$ cat src/rtl/util_upack2_timestamp_gate.sv
`default_nettype none
// ============================================================================
// Module   : util_upack2_timestamp_gate
// Brief    : Strips a per-frame timestamp word and releases the frame's data
//            blocks once the local DAC sample time reaches that timestamp.
// Revision : 1.0 - initial release
// ============================================================================
module util_upack2_timestamp_gate #(
    parameter  int NUM_OF_CHANNELS     = 4,
    parameter  int SAMPLES_PER_CHANNEL = 1,
    parameter  int SAMPLE_DATA_WIDTH   = 16,
    localparam int BLOCK_WIDTH         = NUM_OF_CHANNELS * SAMPLES_PER_CHANNEL * SAMPLE_DATA_WIDTH
) (
    input  logic                   dac_clk,
    input  logic                   dac_rst,
    input  logic [63:0]            timestamp,
    input  logic [31:0]            timestamp_every,
    input  logic                   s_axis_valid,
    output logic                   s_axis_ready,
    input  logic [BLOCK_WIDTH-1:0] s_axis_data,
    output logic                   m_axis_valid,
    input  logic                   m_axis_ready,
    output logic [BLOCK_WIDTH-1:0] m_axis_data,
    output logic                   waiting,
    output logic                   late,
    output logic                   underflow
);

    generate
        if (BLOCK_WIDTH < 64) begin : g_width_check
            $error("util_upack2_timestamp_gate: block width must be at least 64 bits");
        end
    endgenerate

    typedef enum logic [1:0] {
        ST_EXPECT_TS = 2'd0,
        ST_WAIT      = 2'd1,
        ST_STREAM    = 2'd2
    } state_t;

    state_t                 r_state;
    state_t                 w_next_state;
    logic [63:0]            r_target;
    logic [31:0]            r_every;
    logic [31:0]            r_cnt;
    logic                   r_live;
    logic                   r_out_valid;
    logic [BLOCK_WIDTH-1:0] r_out_data;
    logic                   r_late;
    logic                   r_underflow;

    logic w_passthru;
    logic w_drainable;
    logic w_ready;
    logic w_accept;
    logic w_capture;
    logic w_load;
    logic w_is_late;
    logic w_last;
    logic w_underflow;

    assign w_passthru  = (r_state == ST_EXPECT_TS) && (timestamp_every == 32'd0);
    assign w_drainable = !r_out_valid || m_axis_ready;
    // r_live holds ready low for the first cycle after reset
    assign s_axis_ready = w_ready && r_live && !dac_rst;
    assign w_accept    = s_axis_valid && s_axis_ready;
    assign w_capture   = w_accept && (r_state == ST_EXPECT_TS) && !w_passthru;
    assign w_load      = w_accept && (w_passthru || (r_state == ST_STREAM));
    assign w_is_late   = s_axis_data[63:0] < timestamp;
    assign w_last      = (r_cnt == (r_every - 32'd1));
    assign w_underflow = (r_state == ST_STREAM) && !r_out_valid && m_axis_ready && !s_axis_valid;

    always_comb begin
        w_next_state = r_state;
        w_ready      = 1'b0;
        case (r_state)
            ST_EXPECT_TS: begin
                w_ready = w_passthru ? w_drainable : 1'b1;
                if (w_capture) begin
                    w_next_state = w_is_late ? ST_STREAM : ST_WAIT;
                end
            end
            ST_WAIT: begin
                if (timestamp >= r_target) begin
                    w_next_state = ST_STREAM;
                end
            end
            ST_STREAM: begin
                w_ready = w_drainable;
                if (w_accept && w_last) begin
                    w_next_state = ST_EXPECT_TS;
                end
            end
            default: w_next_state = ST_EXPECT_TS;
        endcase
    end

    always_ff @(posedge dac_clk) begin
        if (dac_rst) begin
            r_state     <= ST_EXPECT_TS;
            r_target    <= 64'd0;
            r_every     <= 32'd0;
            r_cnt       <= 32'd0;
            r_live      <= 1'b0;
            r_out_valid <= 1'b0;
            r_out_data  <= '0;
            r_late      <= 1'b0;
            r_underflow <= 1'b0;
        end else begin
            r_live      <= 1'b1;
            r_state     <= w_next_state;
            r_late      <= w_capture && w_is_late;
            r_underflow <= w_underflow;
            if (w_capture) begin
                r_target <= s_axis_data[63:0];
                r_every  <= timestamp_every;
            end
            if (w_load && (r_state == ST_STREAM)) begin
                r_cnt <= w_last ? 32'd0 : r_cnt + 32'd1;
            end
            if (w_load) begin
                r_out_valid <= 1'b1;
                r_out_data  <= s_axis_data;
            end else if (m_axis_ready) begin
                r_out_valid <= 1'b0;
            end
        end
    end

    assign m_axis_valid = r_out_valid;
    assign m_axis_data  = r_out_data;
    assign waiting      = (r_state == ST_WAIT);
    assign late         = r_late;
    assign underflow    = r_underflow;

endmodule
`default_nettype wire

$ cat config.mk
export PLATFORM = asap7
export DESIGN_NAME = util_upack2_timestamp_gate
export DESIGN_NICKNAME = d
export VERILOG_FILES = /design/src/rtl/util_upack2_timestamp_gate.sv
export SDC_FILE = /design/constraint.sdc
export NUM_CORES = 1
export LEC_CHECK = 0
export ABC_AREA = 1
export BUFFER_PORTS_ARGS = -buffer_cell BUFx2_ASAP7_75t_R
export CORE_UTILIZATION = 50
export CORNER = BC
export DETAILED_ROUTE_END_ITERATION = 8
export GPL_TIMING_DRIVEN = 0
export PLACE_DENSITY_LB_ADDON = 0.05
export SYNTH_ARGS = -nofsm -noshare
export SYNTH_HDL_FRONTEND = slang
export SYNTH_SLANG_ARGS = --single-unit
$ cat constraint.sdc
# times in ps, capacitances in fF
create_clock -name dac_clk -period 320 [get_ports dac_clk]
set_input_delay 64 -clock dac_clk [delete_from_list [all_inputs] [get_ports dac_clk]]
set_output_delay 64 -clock dac_clk [all_outputs]
set_load 0.5 [all_outputs]
$ cat asap7_excerpts/config.mk
# Some lines of asap7/config.mk
# A value set with ?= is a default, which the design's own settings replace.
export DONT_USE_CELLS          = *x1p*_ASAP7* *xp*_ASAP7*
export DONT_USE_CELLS          += SDF* ICG*
export IO_PLACER_H             ?= M4
export IO_PLACER_V             ?= M5
export MIN_ROUTING_LAYER       ?= M2
export MIN_CLK_ROUTING_LAYER   ?= M4
export MAX_ROUTING_LAYER       ?= M7
$ cat asap7_excerpts/tech.lef
# Some lines of asap7/lef/asap7_tech_1x_201209.lef
LAYER M1
  TYPE ROUTING ;
  DIRECTION VERTICAL ;
  PITCH 0.036 ;
  WIDTH 0.018 ;
END M1
LAYER M2
  TYPE ROUTING ;
  DIRECTION HORIZONTAL ;
  WIDTH 0.018 ;
  PITCH 0.045 0.036 ;
END M2
LAYER M3
  TYPE ROUTING ;
  DIRECTION VERTICAL ;
  PITCH 0.036 ;
  WIDTH 0.018 ;
END M3
LAYER M4
  TYPE ROUTING ;
  DIRECTION HORIZONTAL ;
  PITCH 0.048 ;
  WIDTH 0.024 ;
END M4
LAYER M5
  TYPE ROUTING ;
  DIRECTION VERTICAL ;
  PITCH 0.048 ;
  WIDTH 0.024 ;
END M5
LAYER M6
  TYPE ROUTING ;
  DIRECTION HORIZONTAL ;
  PITCH 0.064 ;
  WIDTH 0.032 ;
END M6
LAYER M7
  TYPE ROUTING ;
  DIRECTION VERTICAL ;
  PITCH 0.064 ;
  WIDTH 0.032 ;
  TYPE ROUTING ;
  DIRECTION VERTICAL ;
END M7
# Some lines of asap7/lef/asap7sc7p5t_28_R_1x_220121a.lef
SITE asap7sc7p5t
  CLASS CORE ;
  SIZE 0.054 BY 0.270 ;
END asap7sc7p5t
$ cat asap7_excerpts/setRC.tcl
# Some lines of asap7/setRC.tcl
# kohm/um and fF/um, for estimates until the routed wires are extracted.
set_layer_rc -layer M2 -resistance 4.62311E-02 -capacitance 1.84542E-01
set_layer_rc -layer M3 -resistance 3.63251E-02 -capacitance 1.53955E-01
set_layer_rc -layer M4 -resistance 2.03083E-02 -capacitance 1.89434E-01
set_layer_rc -layer M5 -resistance 1.93005E-02 -capacitance 1.71593E-01
set_layer_rc -layer M6 -resistance 1.18619E-02 -capacitance 1.76146E-01
set_layer_rc -layer M7 -resistance 1.25311E-02 -capacitance 1.47030E-01
set_wire_rc -signal -resistance 3.23151E-02 -capacitance 1.73323E-01
set_wire_rc -clock -resistance 5.13971E-02 -capacitance 1.44549E-01
$ cat asap7_excerpts/cells.lib
/* Parts of the Liberty data used for synthesis and timing (excerpt, values as in the source). It
   holds, for a selection of cell families, the type with the most instances after synthesis (run
   1). Some cells of the worst setup path after synthesis (run 1) are included. Some of that path's
   arcs have their delay table, with only the index points near the path's slews and loads. Where
   several tables fit an arc's edges, the slowest sets its delay; tables that set no delay on this
   path are left out. Units and nominal conditions, the same in each file, are given once. Other
   cells, attributes and tables are omitted. */
/* asap7/lib/NLDM/asap7sc7p5t_INVBUF_RVT_FF_nldm_220122.lib.gz */
library (asap7sc7p5t_INVBUF_RVT_FF_nldm_211120) {
  delay_model : table_lookup;
  capacitive_load_unit (1,ff);
  leakage_power_unit : "1pW";
  time_unit : "1ps";
  voltage_unit : "1V";
  input_threshold_pct_fall : 50;
  input_threshold_pct_rise : 50;
  nom_temperature : 0;
  nom_voltage : 0.77;
  output_threshold_pct_fall : 50;
  output_threshold_pct_rise : 50;
  slew_lower_threshold_pct_fall : 10;
  slew_lower_threshold_pct_rise : 10;
  slew_upper_threshold_pct_fall : 90;
  slew_upper_threshold_pct_rise : 90;
  operating_conditions (PVT_0P77V_0C) {
    process : 1;
    temperature : 0;
    voltage : 0.77;
  }
  lu_table_template (delay_template_7x7_x1) {
    variable_1 : input_net_transition;
    variable_2 : total_output_net_capacitance;
  }
  cell (BUFx12f_ASAP7_75t_R) {
    area : 0.26244;
    pin (Y) {
      direction : output;
      function : "A";
      timing () {
        related_pin : "A";
        timing_sense : positive_unate;
        timing_type : combinational;
        cell_fall (delay_template_7x7_x1) {
          index_1 ("10, 20");
          index_2 ("23.04, 46.08, 92.16");
          values ( \
            "18.5397, 23.7199, 33.5404", \
            "21.5805, 26.7748, 36.5894" \
          );
        }
      }
    }
    pin (A) {
      direction : input;
      capacitance : 2.60175;
    }
  }
  cell (INVx1_ASAP7_75t_R) {
    area : 0.04374;
    leakage_power () {
      value : 32.6162;
    }
    pin (Y) {
      direction : output;
      function : "!A";
    }
    pin (A) {
      direction : input;
      capacitance : 0.683716;
    }
  }
}
/* asap7/lib/NLDM/asap7sc7p5t_SIMPLE_RVT_FF_nldm_211120.lib.gz */
library (asap7sc7p5t_SIMPLE_RVT_FF_nldm_250407) {
  lu_table_template (delay_template_7x7) {
    variable_1 : input_net_transition;
    variable_2 : total_output_net_capacitance;
  }
  cell (NAND2x1_ASAP7_75t_R) {
    area : 0.08748;
    cell_leakage_power : 73.0228;
    leakage_power () {
      value : 73.0228;
    }
    pin (Y) {
      direction : output;
      function : "(!A) + (!B)";
    }
    pin (A) {
      direction : input;
      capacitance : 1.07898;
    }
    pin (B) {
      direction : input;
      capacitance : 1.08055;
    }
  }
  cell (NAND2x2_ASAP7_75t_R) {
    area : 0.1458;
    pin (Y) {
      direction : output;
      function : "(!A) + (!B)";
      timing () {
        related_pin : "B";
        timing_sense : negative_unate;
        timing_type : combinational;
        cell_rise (delay_template_7x7) {
          index_1 ("20, 40, 80");
          index_2 ("1.44, 2.88, 5.76, 11.52");
          values ( \
            "10.1703, 12.9648, 17.418, 25.23", \
            "13.4707, 17.103, 22.9483, 32.1045", \
            "18.4065, 23.1983, 30.8732, 42.9056" \
          );
        }
      }
    }
    pin (A) {
      direction : input;
      capacitance : 2.09909;
    }
    pin (B) {
      direction : input;
      capacitance : 2.22176;
    }
  }
  cell (NOR2x2_ASAP7_75t_R) {
    area : 0.1458;
    pin (Y) {
      direction : output;
      function : "(!A * !B)";
      timing () {
        related_pin : "B";
        timing_sense : negative_unate;
        timing_type : combinational;
        cell_fall (delay_template_7x7) {
          index_1 ("10, 20, 40");
          index_2 ("1.44, 2.88, 5.76");
          values ( \
            "7.20706, 9.18673, 12.7118", \
            "8.93499, 11.553, 15.7468", \
            "11.2469, 14.6501, 20.1329" \
          );
        }
      }
    }
    pin (A) {
      direction : input;
      capacitance : 2.10831;
    }
    pin (B) {
      direction : input;
      capacitance : 2.22658;
    }
  }
  cell (XOR2x1_ASAP7_75t_R) {
    area : 0.17496;
    pin (Y) {
      direction : output;
      function : "(A * !B) + (!A * B)";
      timing () {
        related_pin : "A";
        timing_sense : positive_unate;
        timing_type : combinational;
        when : "!B";
        cell_rise (delay_template_7x7) {
          index_1 ("10, 20");
          index_2 ("2.88, 5.76");
          values ( \
            "20.2987, 27.8126", \
            "22.7048, 30.224" \
          );
        }
      }
    }
    pin (A) {
      direction : input;
      capacitance : 1.70045;
    }
    pin (B) {
      direction : input;
      capacitance : 1.69692;
    }
  }
}
/* asap7/lib/NLDM/asap7sc7p5t_SEQ_RVT_FF_nldm_220123.lib */
library (asap7sc7p5t_SEQ_RVT_FF_nldm_220123) {
  cell (DFFHQNx1_ASAP7_75t_R) {
    area : 0.2916;
    leakage_power () {
      value : 150.698;
    }
    pin (QN) {
      direction : output;
      function : "IQN";
    }
    pin (CLK) {
      direction : input;
      capacitance : 0.52201;
    }
    pin (D) {
      direction : input;
      capacitance : 0.62135;
    }
    ff (IQN,IQNN) {
      clocked_on : "CLK";
      next_state : "!D";
    }
  }
}
======== Word-level counts from Yosys, hierarchy flattened ========
Cells that the tools add are included.
word-level totals
  register bits after elaboration ......... 198
  output and inout port bits .............. 69
  word-level logic and storage cells ...... 53
operators by class
  reductions and logical operators ........ 23
  equal/unequal tests ..................... 6
  multiplexer cells ....................... 11
  magnitude comparators ................... 2
  add/sub/neg operators ................... 2
operators by type and width
  kind                   number
  $ge 64x64->1           1
  $lt 64x64->1           1
  $add 32x1->32 const B  1
  $eq 32x32->1           1
  $logic_not 32->1       1
  $mux 32                1
  $sub 32x1->32 const B  1
  $logic_and 1x1->1      13
  $mux 2                 4
  $pmux 2 s3             1
  $logic_not 1->1        4
  $mux 1                 4
  $ne 2x1->1 const B     2
  $reduce_and 3->1       1
  $eq 2x1->1 const B     1
  $eq 2x2->1 const B     1
  $logic_not 2->1        1
  $logic_or 1x1->1       2
  $ne 2x2->1 const B     1
  $pmux 1 s2             1
  $reduce_bool 2->1      1

======== Longest topological paths before layout ========
Gate-level depths: netlist (run 1).
  depth in word-level cells ............... 11
  mapped depth ............................ 17
  depth with buffers taken out ............ 15

======== Worst setup path after synthesis (run 1) ========
Ideal clock, no wire load.
  path type ............................... register to register
  start point ............................. register r_every[1]
  end point ............................... register r_cnt[29]
  stages on the path, launching flop included .. 15
  library setup time ...................... 15.1 ps
  required time ........................... 304.9 ps
  setup slack ............................. 21.1 ps
  arrival time ............................ 283.8 ps
  path buffers ............................ 2
  cells stage by stage .................... DFFHQNx1 > NAND2x2 > NOR2x2 > NAND2x2 > NOR3x2 > NAND2x2 > XOR2x1 > NOR2x2 > NAND3x2 > NOR2x2 > NAND3x2 > OAI21x1 > BUFx6f > BUFx12f > NOR3x2
between the ends
  word-level cells in the longest chain between the ends .. 3
RTL lines
  item                    RTL line  source
  start, declared         44        logic [31:0] r_every;
  start signal, assigned  116       r_every <= timestamp_every;
  $sub 32x1->32           70        assign w_last = (r_cnt == (r_every - 32'd1));
  $eq 32x32->1            70
  $mux 32                 119       r_cnt <= w_last ? 32'd0 : r_cnt + 32'd1;
  end signal, assigned    119
  end, declared           45        logic [31:0] r_cnt;
Every way passes these cells.
A chain may end at the register's enable or synchronous reset.

======== Worst setup path in the final report (run 1) ========
  start point ............................. register r_state[0]
  end point ............................... register r_target[11]
between the ends
  word-level cells in the longest chain between the ends .. 9
RTL lines
  item                             RTL line    source
  start, declared                  41          state_t r_state;
  start signal, assigned           111         r_state <= w_next_state;
  $logic_not 2->1                  62, 67, 76
  $logic_and 1x1->1                62          assign w_passthru = (r_state == ST_EXPECT_TS) && (timestamp_every == 32'd0);
  $mux 1                           78          w_ready = w_passthru ? w_drainable : 1'b1;
  $pmux 1 s2                       76          case (r_state)
  $logic_and 1x1->1 (2 in series)  65          assign s_axis_ready = w_ready && r_live && !dac_rst;
  $logic_and 1x1->1                66          assign w_accept = s_axis_valid && s_axis_ready;
  $logic_and 1x1->1                67          assign w_capture = w_accept && (r_state == ST_EXPECT_TS) && !w_passthru;
  $logic_and 1x1->1 (*)            67
  end signal, assigned             115         r_target <= s_axis_data[63:0];
  end, declared                    43          logic [63:0] r_target;
Mark *: on every way between the ends. The rest lies on a longest branch, timed or not.

======== Cells and area after synthesis (run 1), for the excerpt's cell types ========
instances and area
  library cell      number  total area (µm²)
  INVx1             243     10.629
  NAND2x1           220     19.246
  DFFHQNx1          198     57.737
  NOR2x2            22      3.208
  NAND2x2           13      1.895
  XOR2x1            3       0.525
  BUFx12f           2       0.525
  other types (32)  931     105.807
  total             1632    199.571

======== Cell delays on the worst setup path before layout (run 1) ========
Ideal clock, no wire load.
start of the path
  path type ............................... register to register
  launch clock arrival .................... 0.0 ps
arcs
  library cell  arc        transitions   slew at the input (ps)  fanout  load capacitance (fF)  cell delay (ps)
  DFFHQNx1      CLK -> QN  rise -> fall  0.0                     4       5.68                   48.6
  NAND2x2       B -> Y     fall -> rise  37.8                    5       7.30                   24.8
  NOR2x2        A -> Y     rise -> fall  32.2                    8       9.86                   25.4
  NAND2x2       B -> Y     fall -> rise  33.0                    2       4.08                   17.9
  NOR3x2        B -> Y     rise -> fall  21.0                    5       6.64                   19.8
  NAND2x2       B -> Y     fall -> rise  26.8                    1       1.70                   11.9
  XOR2x1        A -> Y     rise -> rise  16.7                    2       3.33                   23.1
  NOR2x2        B -> Y     rise -> fall  26.0                    1       2.73                   12.2
  NAND3x2       B -> Y     fall -> rise  13.6                    1       2.04                   13.0
  NOR2x2        A -> Y     rise -> fall  17.7                    2       3.50                   13.2
  NAND3x2       A -> Y     fall -> rise  15.2                    3       3.25                   13.3
  OAI21x1       A2 -> Y    rise -> fall  22.1                    1       1.33                   10.1
  BUFx6f        A -> Y     fall -> fall  13.4                    10      13.49                  19.6
  BUFx12f       A -> Y     fall -> fall  15.0                    10      27.55                  21.1
  NOR3x2        C -> Y     fall -> rise  17.4                    1       0.62                   9.9
at the end point
  arrival time ............................ 283.8 ps
  required time ........................... 304.9 ps
  setup slack ............................. 21.1 ps

==> results of run 1 <==
[placed cells by master (no fill, tap or decap), types with 5 or more instances in the layout]
cell type and count:
INVx3_ASAP7_75t_R 5, AOI21x1_ASAP7_75t_R 51, OAI22x1_ASAP7_75t_R 14, AO22x1_ASAP7_75t_R 24, AND4x1_ASAP7_75t_R 10, XOR2x2_ASAP7_75t_R 53, NOR2x1_ASAP7_75t_R 144, NAND3x1_ASAP7_75t_R 20
DFFHQNx2_ASAP7_75t_R 11, OR3x1_ASAP7_75t_R 5, NAND2x1_ASAP7_75t_R 216, XNOR2x2_ASAP7_75t_R 31, BUFx10_ASAP7_75t_R 16, INVx1_ASAP7_75t_R 243, BUFx3_ASAP7_75t_R 31, OR5x1_ASAP7_75t_R 6
DFFHQNx1_ASAP7_75t_R 187, OR2x2_ASAP7_75t_R 13, AOI211x1_ASAP7_75t_R 19, NAND2x2_ASAP7_75t_R 17, OR4x1_ASAP7_75t_R 24, AOI22x1_ASAP7_75t_R 8, MAJx2_ASAP7_75t_R 20, AND2x2_ASAP7_75t_R 42
NOR3x2_ASAP7_75t_R 11, AO21x1_ASAP7_75t_R 21, OA211x2_ASAP7_75t_R 102, NOR3x1_ASAP7_75t_R 10, AND3x1_ASAP7_75t_R 37, OAI21x1_ASAP7_75t_R 40, OA21x2_ASAP7_75t_R 148, NOR2x2_ASAP7_75t_R 22
BUFx2_ASAP7_75t_R 294
[final cells by class]
class | count | area, um^2 | area share (%)
inverter | 244 | 10.69 | 4.664
timing repair buffer | 258 | 19.22 | 8.386
clock buffer | 24 | 4.768 | 2.081
sequential | 198 | 57.90 | 25.27
multi-input combinational | 1123 | 125.9 | 54.96
tap | 146 | 4.257 | 1.858
buffer | 67 | 5.453 | 2.380
clock inverter | 8 | 0.9185 | 0.4009
[timing repair]
action / in CTS / in global routing
setup buffers: 5 / 23
pin swaps: 5 / 8
gates cloned: 0 / 0
hold buffers: 0 / 0
resized for setup: 10 / 6
setup endpoints to repair: 19 / 20
[through the flow]
stage / setup slack, ps / util, % / cell area, um^2 / TNS (ps) / hold WS (ps)
global placement: -17.75 / 56.17 / 220.6 / -2220 / 44.57
detailed placement: -18.86 / 56.17 / 220.6 / -2317 / 44.94
finish: 10.04 / 58.34 / 229.1 / 0 / 7.442
floorplan: 21.07 / - / 199.6 / 0 / 42.87
global route: -0.4287 / 58.34 / 229.1 / -0.5177 / 1.954
CTS: 0.9883 / 57.81 / 227.0 / 0 / 3.327
[registers in the layout, summed over array words and instances (netlist names)]
| register | count |
|---|---|
| underflow | 1 |
| r_cnt | 32 |
| m_axis_data | 64 |
| r_every | 32 |
| r_target | 64 |
| late | 1 |
| r_live | 1 |
| r_state | 2 |
| m_axis_valid | 1 |
[cells by family after synthesis]
kind of cell / synth area share (%)
buffers and inverters: 8.080
AND/OR/NAND/NOR: 29.57
XOR/XNOR: 7.013
AO/OA/AOI/OAI: 25.09
adder cells (fa/ha/maj): 1.315
flip-flops: 28.93
[where the power goes]
| group | switching, uW | internal [uW] | total [uW] |
|---|---|---|---|
| combinational | 490 | 434 | 924 |
| clock | 373 | 433 | 805 |
| sequential | 50.5 | 1010 | 1060 |
| total | 913 | 1880 | 2790 |
[path summary, 6_finish.rpt]
path / from / endpoint / slack, ps / depth (start not counted)
setup / recovery: r_state[0] / r_target[11] / 10 / 12
hold / removal: dac_rst / r_cnt[30] / 7 / 2
setup reg to reg: r_state[0] / r_target[11] / 10 / 12
hold reg to reg: m_axis_valid / underflow / 45 / 1
[routing by layer]
metal	track usage, %	part of all wire [%]	vias to the layer above
M3	23.58	48	638
M6	0	0	0
M2	24.15	37	7928
M4	4.549	8.2	214
M1	-	-	5936
M7	0	0	-
M5	5.456	6.6	4
==> Flow_metrics.wiki, run 1 <==
{| class="wikitable"
! Metric !! Value
|-
| Fraction of registers with async set or reset after synthesis || 0%
|-
| 1st-pass router iterations || 4
|-
| H-tree Lvls || 4
|-
| Count of standard-cell rows || 73
|-
| Worst clock skew || 4.590 ps
|-
| Total die area || 483.0 um^2
|-
| Final Instance Count excl. Fillers || 2068
|-
| Last weighted congestion value of the routability-driven placer || 0.5777
|-
| Most frequent cell on the critical path || BUFx2_ASAP7_75t_R
|-
| Commonest cells in the synthesized netlist || 243 x INVx1_ASAP7_75t_R, 220 x NAND2x1_ASAP7_75t_R, 198 x DFFHQNx1_ASAP7_75t_R
|-
| Final Cycle Share || 96.86%
|-
| Overall fraction of global-route tracks in use || 11.79%
|-
| Cell area after technology mapping || between 150 and 200 um^2
|-
| Worst-path cell with the longest stage delay || DFFHQNx1_ASAP7_75t_R
|-
| Buf+Inv Stages, Crit Path || 3
|-
| Dominant cell type by area after synthesis || DFFHQNx1_ASAP7_75t_R
|-
| Pwr dens || 12180 mW/mm^2
|-
| Buffer type at the clock tree root || BUFx4_ASAP7_75t_R
|-
| Grt total ovfl || 0
|-
| Amount of wire on M3 after detailed routing || 2.221 mm
|-
| Pin count of the biggest net entering global routing || 17
|-
| Antenna Cells || 0
|-
| Clock input transition at the sequential cells of the worst setup and hold paths || 14 ps
|-
| Leakage power || 0.1486 uW
|-
| Largest stage delay on the critical path || 47 ps
|-
| Net count after synthesis || 1796
|-
| Fraction of final layout cells sized beyond drive strength 1 || a little over two fifths
|-
| Critical path, cell by cell || AND2x2 > AND3x1 > NAND3x1 > OAI21x1 > AOI21x1 > NAND2x1 > OR2x2 > BUFx2 > BUFx2 > BUFx2 > NAND2x1 > OA211x2
|-
| Max clock buf depth || 2
|-
| Die extent in y || 21.98 um
|-
| Average wire per standard cell || 2.243 um
|-
| # IOs || 233
|-
| Primary FF master, synth || DFFHQNx1_ASAP7_75t_R
|-
| Type of the setup path with the least slack || reg2reg
|-
| Vias || 14720
|-
| Final Hold Viols || 0
|-
| TritonCTS clock tree || done
|-
| Max-capacitance violation count || 0
|-
| Final nets || 2073
|-
| Count of yosys warnings during synthesis || 1
|-
| Cell count after synthesis || 1632
|-
| Vias in the first global route || 14200
|-
| Sequential-to-total area share from yosys stat || around 29%
|-
| DP Cell Count || 2008
|-
| Routed via count divided by cell count || 7.118
|-
| Tightest Pin Transition || 54.31 ps
|-
| Highest attainable clock frequency || 3226 MHz
|-
| Total Power || 2790 uW
|-
| Count of clock tree sinks || 198
|-
| M2 Routed Length || 1.727 mm
|-
| Peak ir drop on the vdd network || 0.003900 V
|-
| CP required || 379 ps
|-
| Path category of the worst min-delay check || in2reg
|-
| Rel. slew slack || 83.03%
|-
| Count of fill cells added during filler insertion || 2183
|-
| Initial DRC count || approximately 240
|-
| Maximum net fanout on the critical path || 10
|-
| Top cell type's share of synthesized area || around 29%
|-
| Residual DRC || 0
|-
| Length of routed M4 wiring || 382 um
|-
| Wirelength, routed || 4.638 mm
|-
| Capturing element type of the critical path || flop
|-
| Mean post-synth cell area || roughly 0.12 um^2
|-
| Cell variety after synth || 39
|-
| Number of nets with antenna violations after routing || 0
|-
| Total count of max-transition violations in the final report || 0
|-
| First-pass GRT wire length || 7.126 mm
|-
| Core area || 392.7 um^2
|-
| Final-report setup violation count || 0
|-
| Largest cells by area after synthesis || DFFHQNx1_ASAP7_75t_R 29%, NAND2x1_ASAP7_75t_R 9.6%, OA21x2_ASAP7_75t_R 7.6%
|-
| Kind of cell adding the most delay to the critical path || simple AND/OR/NAND/NOR gates
|-
| Inserted Clock Buffers || 17
|-
| CP arrival || 369 ps
|-
| Area added between synthesis and finish || 14.82%
|-
| Clock insertion delay at the later pin of the skew report || 69 ps
|-
| Initial Util || between 50% and 60%
|-
| Post-synthesis register bit count || 198
|-
| Sort of element at the start of the critical path || flop
|-
| Cell with the most instances after synthesis || INVx1_ASAP7_75t_R
|-
| Crit path time final || 310.0 ps
|-
| Status || completed
|-
| Die width || between 20 and 25 um
|-
| HPWL after DPL || 3.750 mm
|-
| Quantity of I/O buffers inserted on ports || 230
|}
Power figures use the tool's default switching activity.
==> run 2: changes to the inputs <==
--- a/config.mk
+++ b/config.mk
@@ -7,7 +7,9 @@
 export LEC_CHECK = 0
 export ABC_AREA = 1
 export BUFFER_PORTS_ARGS = -buffer_cell BUFx2_ASAP7_75t_R
-export CORE_UTILIZATION = 50
+export CELL_PAD_IN_SITES_DETAIL_PLACEMENT = 1
+export CELL_PAD_IN_SITES_GLOBAL_PLACEMENT = 2
+export CORE_UTILIZATION = 37
 export CORNER = BC
 export DETAILED_ROUTE_END_ITERATION = 8
 export GPL_TIMING_DRIVEN = 0
==> run 2 against run 1 <==
  * Worst setup slack got worse by 1.4 ps
  * Critical path depth increased by 4
  * Clock skew increased by 3.4 ps
  * Worst hold slack improved by 6.6 ps
  * Global-route usage down 1.9 points
  * Sequential power is essentially flat
==> Flow_metrics.wiki, run 2 (synthesized netlist as in run 1, its figures left out) <==
{| class="wikitable"
! Metric !! Value
|-
| Grt total ovfl || 0
|-
| Vias in the first global route || 14610
|-
| H-tree Lvls || 4
|-
| Status || completed
|-
| Buffer type at the clock tree root || BUFx8_ASAP7_75t_R
|-
| Inserted Clock Buffers || 17
|-
| WHS || 14.06 ps
|-
| Capturing element type of the critical path || flop
|-
| Placement-stage worst setup slack || -21.38 ps
|-
| Vias || roughly 15000
|-
| Final Hold Viols || 0
|-
| Pin count of the biggest net entering global routing || 17
|-
| Clock insertion delay at the later pin of the skew report || 66 ps
|-
| Final Instance Count excl. Fillers || 2089
|-
| Crit path time final || 311.4 ps
|-
| Die extent in y || 25.22 um
|-
| CP required || between 300 and 400 ps
|-
| Worst clock skew || 7.969 ps
|-
| Count of hold-fix buffers inserted at cts || 0
|-
| Rel. slew slack || 82.23%
|-
| Core area || 531.7 um^2
|-
| Most common library cell in the layout ignoring fill and taps || BUFx2_ASAP7_75t_R
|-
| First-pass GRT wire length || 7.842 mm
|-
| Final Cycle Share || between 90% and 100%
|-
| Area added between synthesis and finish || 16.29%
|-
| Initial DRC count || 210
|-
| Final Worst Setup Slack || 8.609 ps
|-
| Last weighted congestion value of the routability-driven placer || 0.5517
|-
| Routed via count divided by cell count || 7.012
|-
| Area of all placed cells without fillers || about 230 um^2
|-
| Commonest cells after routing, fill and taps aside || 294 x BUFx2_ASAP7_75t_R, 243 x INVx1_ASAP7_75t_R, 216 x NAND2x1_ASAP7_75t_R
|-
| Pwr dens || 13220 mW/mm^2
|-
| Tightest Pin Transition || around 57 ps
|-
| Highest attainable clock frequency || 3211 MHz
|-
| Path category of the worst min-delay check || in2reg
|-
| Overall fraction of global-route tracks in use || 9.924%
|-
| Antenna Cells || 0
|-
| Clock input transition at the sequential cells of the worst setup and hold paths || 13 ps
|-
| Average wire per standard cell || between 2 and 2.5 um
|-
| Final-report setup violation count || 0
|-
| # IOs || 233
|-
| Sort of element at the start of the critical path || flop
|-
| TritonCTS clock tree || done
|-
| Final nets || 2070
|-
| Die width || 25.22 um
|-
| Total die area || 636.3 um^2
|-
| Max clock buf depth || 2
|-
| Area after DPL || approximately 220 um^2
|-
| Count of standard-cell rows || 85
|-
| Type of the setup path with the least slack || reg2reg
|-
| CP arrival || 362 ps
|-
| DP Cell Count || 2032
|-
| Wirelength, routed || 5.179 mm
|-
| Number of nets with antenna violations after routing || 0
|-
| HPWL after DPL || about 4.3 mm
|-
| Leakage power || 0.1510 uW
|-
| Quantity of I/O buffers inserted on ports || 230
|-
| Residual DRC || 0
|-
| Initial Util || 37.54%
|-
| Fraction of final layout cells sized beyond drive strength 1 || 43.62%
|-
| Max-capacitance violation count || 0
|-
| Peak ir drop on the vdd network || roughly 0.0045 V
|-
| Total count of max-transition violations in the final report || 0
|-
| Maximum net fanout on the critical path || 10
|-
| Count of clock tree sinks || 198
|-
| 1st-pass router iterations || 4
|-
| Unrepaired setup endpoints after global routing || true
|}
-- run 2: cell count changes in the layout (fill, tap and decap cells not counted), moves of 2 or more --
cell	previous run	this run
BUFx10_ASAP7_75t_R	16	0
BUFx16f_ASAP7_75t_R	0	16
BUFx3_ASAP7_75t_R	31	27
INVx3_ASAP7_75t_R	5	1
DFFHQNx1_ASAP7_75t_R	187	184
DFFHQNx2_ASAP7_75t_R	11	14
INVx6_ASAP7_75t_R	0	3
BUFx12_ASAP7_75t_R	1	3
INVx5_ASAP7_75t_R	2	0
-- run 2: per-layer routing --
metal / track usage (%) / vias to the layer above / routed length, um
M7: 0 / - / 0
M6: 0 / 0 / 0
M5: 3.671 / 4 / 261
M4: 3.602 / 185 / 322
M3: 19.98 / 470 / 2470
M2: 21.17 / 8057 / 2123
M1: - / 5932 / -
-- run 2: area by class of cell --
class                           instances  area, um^2
Tap cell                              170       4.957
Fill cell                            3517       299.6
Buffer                                 67       5.453
Multi-Input combinational cell       1123       126.0
Sequential cell                       198       57.94
Inverter                              244       10.69
Clock inverter                          5      0.7436
Timing Repair Buffer                  255       19.01
Clock buffer                           27       7.290
-- run 2: report_power, final --
| part | switching, uW | internal (uW) |
|---|---|---|
| registers | 50.8 | 1010 |
| clock network | 416 | 662 |
| logic | 494 | 434 |
-- run 2: timing repair --
action | CTS | global route
hold endpoints to repair | 0 | 0
endpoints found under the setup margin | 20 | 25
cloned | 0 | 0
pin swaps | 4 | 16
setup buffers | 4 | 21
gates resized for setup | 12 | 8
-- run 2: metrics by stage --
| step | util [%] | total power (uW) | TNS (ps) |
|---|---|---|---|
| after floorplan | - | 1817 | 0 |
| after global placement | 41.62 | 1987 | -2541 |
| after detailed placement | 41.62 | 1993 | -2542 |
| after CTS | 43.27 | 3068 | 0 |
| final | 43.65 | 3069 | 0 |
| after global routing | 43.65 | 3163 | -7.395 |
-- run 2: worst max-delay path: stages (launching register included) --
cell and delay, ps:
DFFHQNx2_ASAP7_75t_R 51, NAND2x2_ASAP7_75t_R 23, BUFx3_ASAP7_75t_R 17, XOR2x2_ASAP7_75t_R 23, XOR2x2_ASAP7_75t_R 24, NOR2x1_ASAP7_75t_R 8
NAND2x1_ASAP7_75t_R 15, NOR2x1_ASAP7_75t_R 11, NAND2x1_ASAP7_75t_R 15, NOR2x2_ASAP7_75t_R 11, NAND2x2_ASAP7_75t_R 11, NOR2x2_ASAP7_75t_R 12
NAND3x2_ASAP7_75t_R 17, OAI21x1_ASAP7_75t_R 9, BUFx6f_ASAP7_75t_R 17, BUFx12f_ASAP7_75t_R 19, NOR3x2_ASAP7_75t_R 11
-- run 2: final timing paths --
kind / depth (start not counted) / startpoint / slack, ps / to
worst max-delay path: 16 / r_every[0] / 9 / r_cnt[29]
worst min register to register: 1 / m_axis_valid / 44 / underflow
worst max register to register: 16 / r_every[0] / 9 / r_cnt[29]
worst min-delay path: 2 / dac_rst / 14 / r_state[0]
==> run 3: changes to the inputs <==
--- a/config.mk
+++ b/config.mk
@@ -9,11 +9,12 @@
 export BUFFER_PORTS_ARGS = -buffer_cell BUFx2_ASAP7_75t_R
 export CELL_PAD_IN_SITES_DETAIL_PLACEMENT = 1
 export CELL_PAD_IN_SITES_GLOBAL_PLACEMENT = 2
-export CORE_UTILIZATION = 37
+export CORE_UTILIZATION = 38
 export CORNER = BC
+export CTS_BUF_LIST = BUFx4_ASAP7_75t_R
 export DETAILED_ROUTE_END_ITERATION = 8
 export GPL_TIMING_DRIVEN = 0
-export PLACE_DENSITY_LB_ADDON = 0.05
+export PLACE_DENSITY = 0.91
 export SYNTH_ARGS = -nofsm -noshare
 export SYNTH_HDL_FRONTEND = slang
 export SYNTH_SLANG_ARGS = --single-unit
==> run 3 against run 2 <==
  * Critical path depth decreased by 4
  * Worst hold slack got worse by 2.6 ps
  * Utilization increased by 0.32 points
  * Clock skew decreased by 3.4 ps
  * First-iteration DRC count increased by 9.5%
  * Sequential power about the same
  * Wire length decreased by 4.5%
  * Flip-flop and latch count unchanged
  * Die area decreased by 2.4%
  * Register-to-register slack improved by 4 ps
  * Non-clock buffer count increased by 11
  * Final cell count increased by 0.34%
  * Critical path type unchanged
==> Flow_metrics.wiki, run 3 (synthesized netlist as in run 1, its figures left out) <==
{| class="wikitable"
! Metric !! Value
|-
| Length of routed M4 wiring || ~420 um
|-
| Count of standard-cell rows || 84
|-
| Worst-path cell with the longest stage delay || DFFHQNx1_ASAP7_75t_R
|-
| Max-capacitance violation count || 0
|-
| Timing startpoint of the critical path || r_state[0]
|-
| Amount of wire on M3 after detailed routing || between 2 and 2.5 mm
|-
| Final Worst Setup Slack || roughly 12 ps
|-
| Critical path, cell by cell || AND2x2 > AND3x1 > NAND3x1 > OAI21x1 > AOI21x1 > NAND2x1 > OR2x2 > BUFx2 > BUFx2 > BUFx2 > NAND2x1 > OA211x2
|-
| Clock insertion delay at the later pin of the skew report || 62 ps
|-
| Switching power || between 800 and 900 uW
|-
| Buf+Inv Stages, Crit Path || 3
|-
| Maximum net fanout on the critical path || 10
|-
| Number of nets with antenna violations after routing || 0
|-
| H-tree Lvls || 4
|-
| Leakage power || 0.1469 uW
|-
| Residual DRC || 0
|-
| Startpoint of the most critical hold path || dac_rst
|-
| Worst clock skew || 4.537 ps
|-
| Initial Util || 38.52%
|-
| CP arrival || 361 ps
|-
| Tightest Pin Transition || roughly 54 ps
|-
| Final Hold Viols || 0
|-
| Combinational Power Share || 37.6%
|-
| Path category of the worst min-delay check || in2reg
|-
| Kind of cell adding the most delay to the critical path || simple AND/OR/NAND/NOR gates
|-
| Count of clock tree sinks || 198
|-
| Grt total ovfl || 0
|-
| Internal power of the cells || 1622 uW
|-
| HPWL after DPL || 4.084 mm
|-
| Pin count of the biggest net entering global routing || 17
|-
| Capturing element type of the critical path || flop
|-
| Largest stage delay on the critical path || between 40 and 50 ps
|-
| TritonCTS clock tree || done
|-
| Total die area || 620.8 um^2
|-
| Clock power share || 20.1%
|-
| Initial DRC count || 230
|-
| Sort of element at the start of the critical path || flop
|-
| Average wire per standard cell || 2.360 um
|-
| # IOs || around 230
|-
| Highest attainable clock frequency || 3249 MHz
|-
| Crit path time final || 307.8 ps
|-
| Wirelength, routed || roughly 4.9 mm
|-
| Peak ir drop on the vdd network || 0.002840 V
|-
| Rel. slew slack || between 80% and 90%
|-
| Max clock buf depth || 2
|-
| Die extent in y || 24.92 um
|-
| Most common library cell in the layout ignoring fill and taps || BUFx2_ASAP7_75t_R
|-
| Buffer type at the clock tree root || BUFx4_ASAP7_75t_R
|-
| Count of hold-fix buffers inserted at cts || 0
|-
| Vias in the first global route || 14840
|-
| Commonest cells after routing, fill and taps aside || 290 x BUFx2_ASAP7_75t_R, 243 x INVx1_ASAP7_75t_R, 214 x NAND2x1_ASAP7_75t_R
|-
| Routed via count divided by cell count || 7.035
|-
| Clock input transition at the sequential cells of the worst setup and hold paths || between 20 and 25 ps
|-
| Overall fraction of global-route tracks in use || 9.750%
|-
| Last weighted congestion value of the routability-driven placer || 0.5617
|-
| Area added between synthesis and finish || 14.16%
|-
| Fraction of final layout cells sized beyond drive strength 1 || 44.04%
|-
| Die width || 24.92 um
|-
| Status || completed
|-
| CP required || 373 ps
|-
| First-pass GRT wire length || 7.534 mm
|-
| Unrepaired setup endpoints after global routing || false
|-
| Total count of max-transition violations in the final report || 0
|-
| Pwr dens || approximately 11000 mW/mm^2
|-
| Vias || approximately 15000
|-
| Final nets || 2081
|-
| Antenna Cells || 0
|-
| Most frequent cell on the critical path || BUFx2_ASAP7_75t_R
|-
| Final design utilization || roughly 44%
|-
| Count of fill cells added during filler insertion || 3418
|-
| Sequential cell fraction of total power || between 40% and 50%
|-
| Core area || 518.1 um^2
|-
| Placement-stage worst setup slack || -21.09 ps
|-
| M2 Routed Length || 1.805 mm
|-
| Inserted Clock Buffers || 17
|-
| Fraction of power spent switching nets || 34.76%
|-
| Critical R2R Launch || r_state[0]
|-
| 1st-pass router iterations || 4
|-
| Type of the setup path with the least slack || reg2reg
|-
| Quantity of I/O buffers inserted on ports || 230
|-
| Final-report setup violation count || 0
|-
| Final Cycle Share || ~96%
|}
run 3: changes by cell type in the layout (fill, tap and decap cells not counted), sizes merged:
| cell | change |
|---|---|
| INV | +3 |
| BUF | +7 |
| CKINVDC | -1 |
run 3: power groups by stage:
stage | logic, uW | clock network (uW) | registers (uW)
finish | 935 | 499 | 1050
global route | 978 | 536 | 1060
detailed placement | 895 | 0 | 1090
CTS | 905 | 507 | 1050
global placement | 885 | 0 | 1090
floorplan | 732 | 0 | 1090
run 3: worst reg2reg max path, delay by kind of cell, from the launching register on:
kind / cells / stage delay, ps
AOI/OAI and AO/OA: 3 / 58
DFF: 1 / 49
buffers and inverters: 3 / 84
and+or+nand+nor: 6 / 109
run 3: repair_timing:
action,in CTS,in global routing
endpoints found under the setup margin,20,27
gates cloned,0,0
setup buffers,5,31
resized for setup,6,17
pin swaps,3,10
endpoints found under the hold margin,0,0
run 3: metal layers:
layer,global-route usage (%),vias to the layer above,part of all wire (%)
M3,20.72,550,50
M1,-,5951,-
M6,0,0,0
M5,2.989,0,4.6
M4,4.343,167,8.4
M2,19.30,8078,36
M7,0,-,0
run 3: path summary, 6_finish.rpt:
path                      to  slack (ps)  cells past startpoint
max reg2reg      r_every[14]          12                     12
min reg2reg  m_axis_data[45]          46                      2
max              r_every[14]          12                     12
min                r_cnt[28]          11                      2
run 3: cell type report:
cell class	count	area [um^2]	area share, %
clock buffer	23	2.347	1.030
sequential	198	57.96	25.44
multi-input combinational	1123	126.1	55.36
inverter	244	10.69	4.691
tap	168	4.899	2.150
buffer	67	5.453	2.393
timing repair buffer	266	19.92	8.742
clock inverter	7	0.4520	0.1984
run 3: metrics by stage:
stage                     total power (uW)  instances  hold slack (ps)  cell area, um^2  setup TNS (ps)
after floorplan                       1817       1632            42.87            199.6               0
after global placement                1975       2030            44.65            221.2           -2720
after detailed placement              1986       2030            45.99            221.2           -2802
after CTS                             2465       2065            6.722            224.6               0
after global routing                  2570       2096            3.022            227.8               0
final                                 2487       2096            11.47            227.8               0
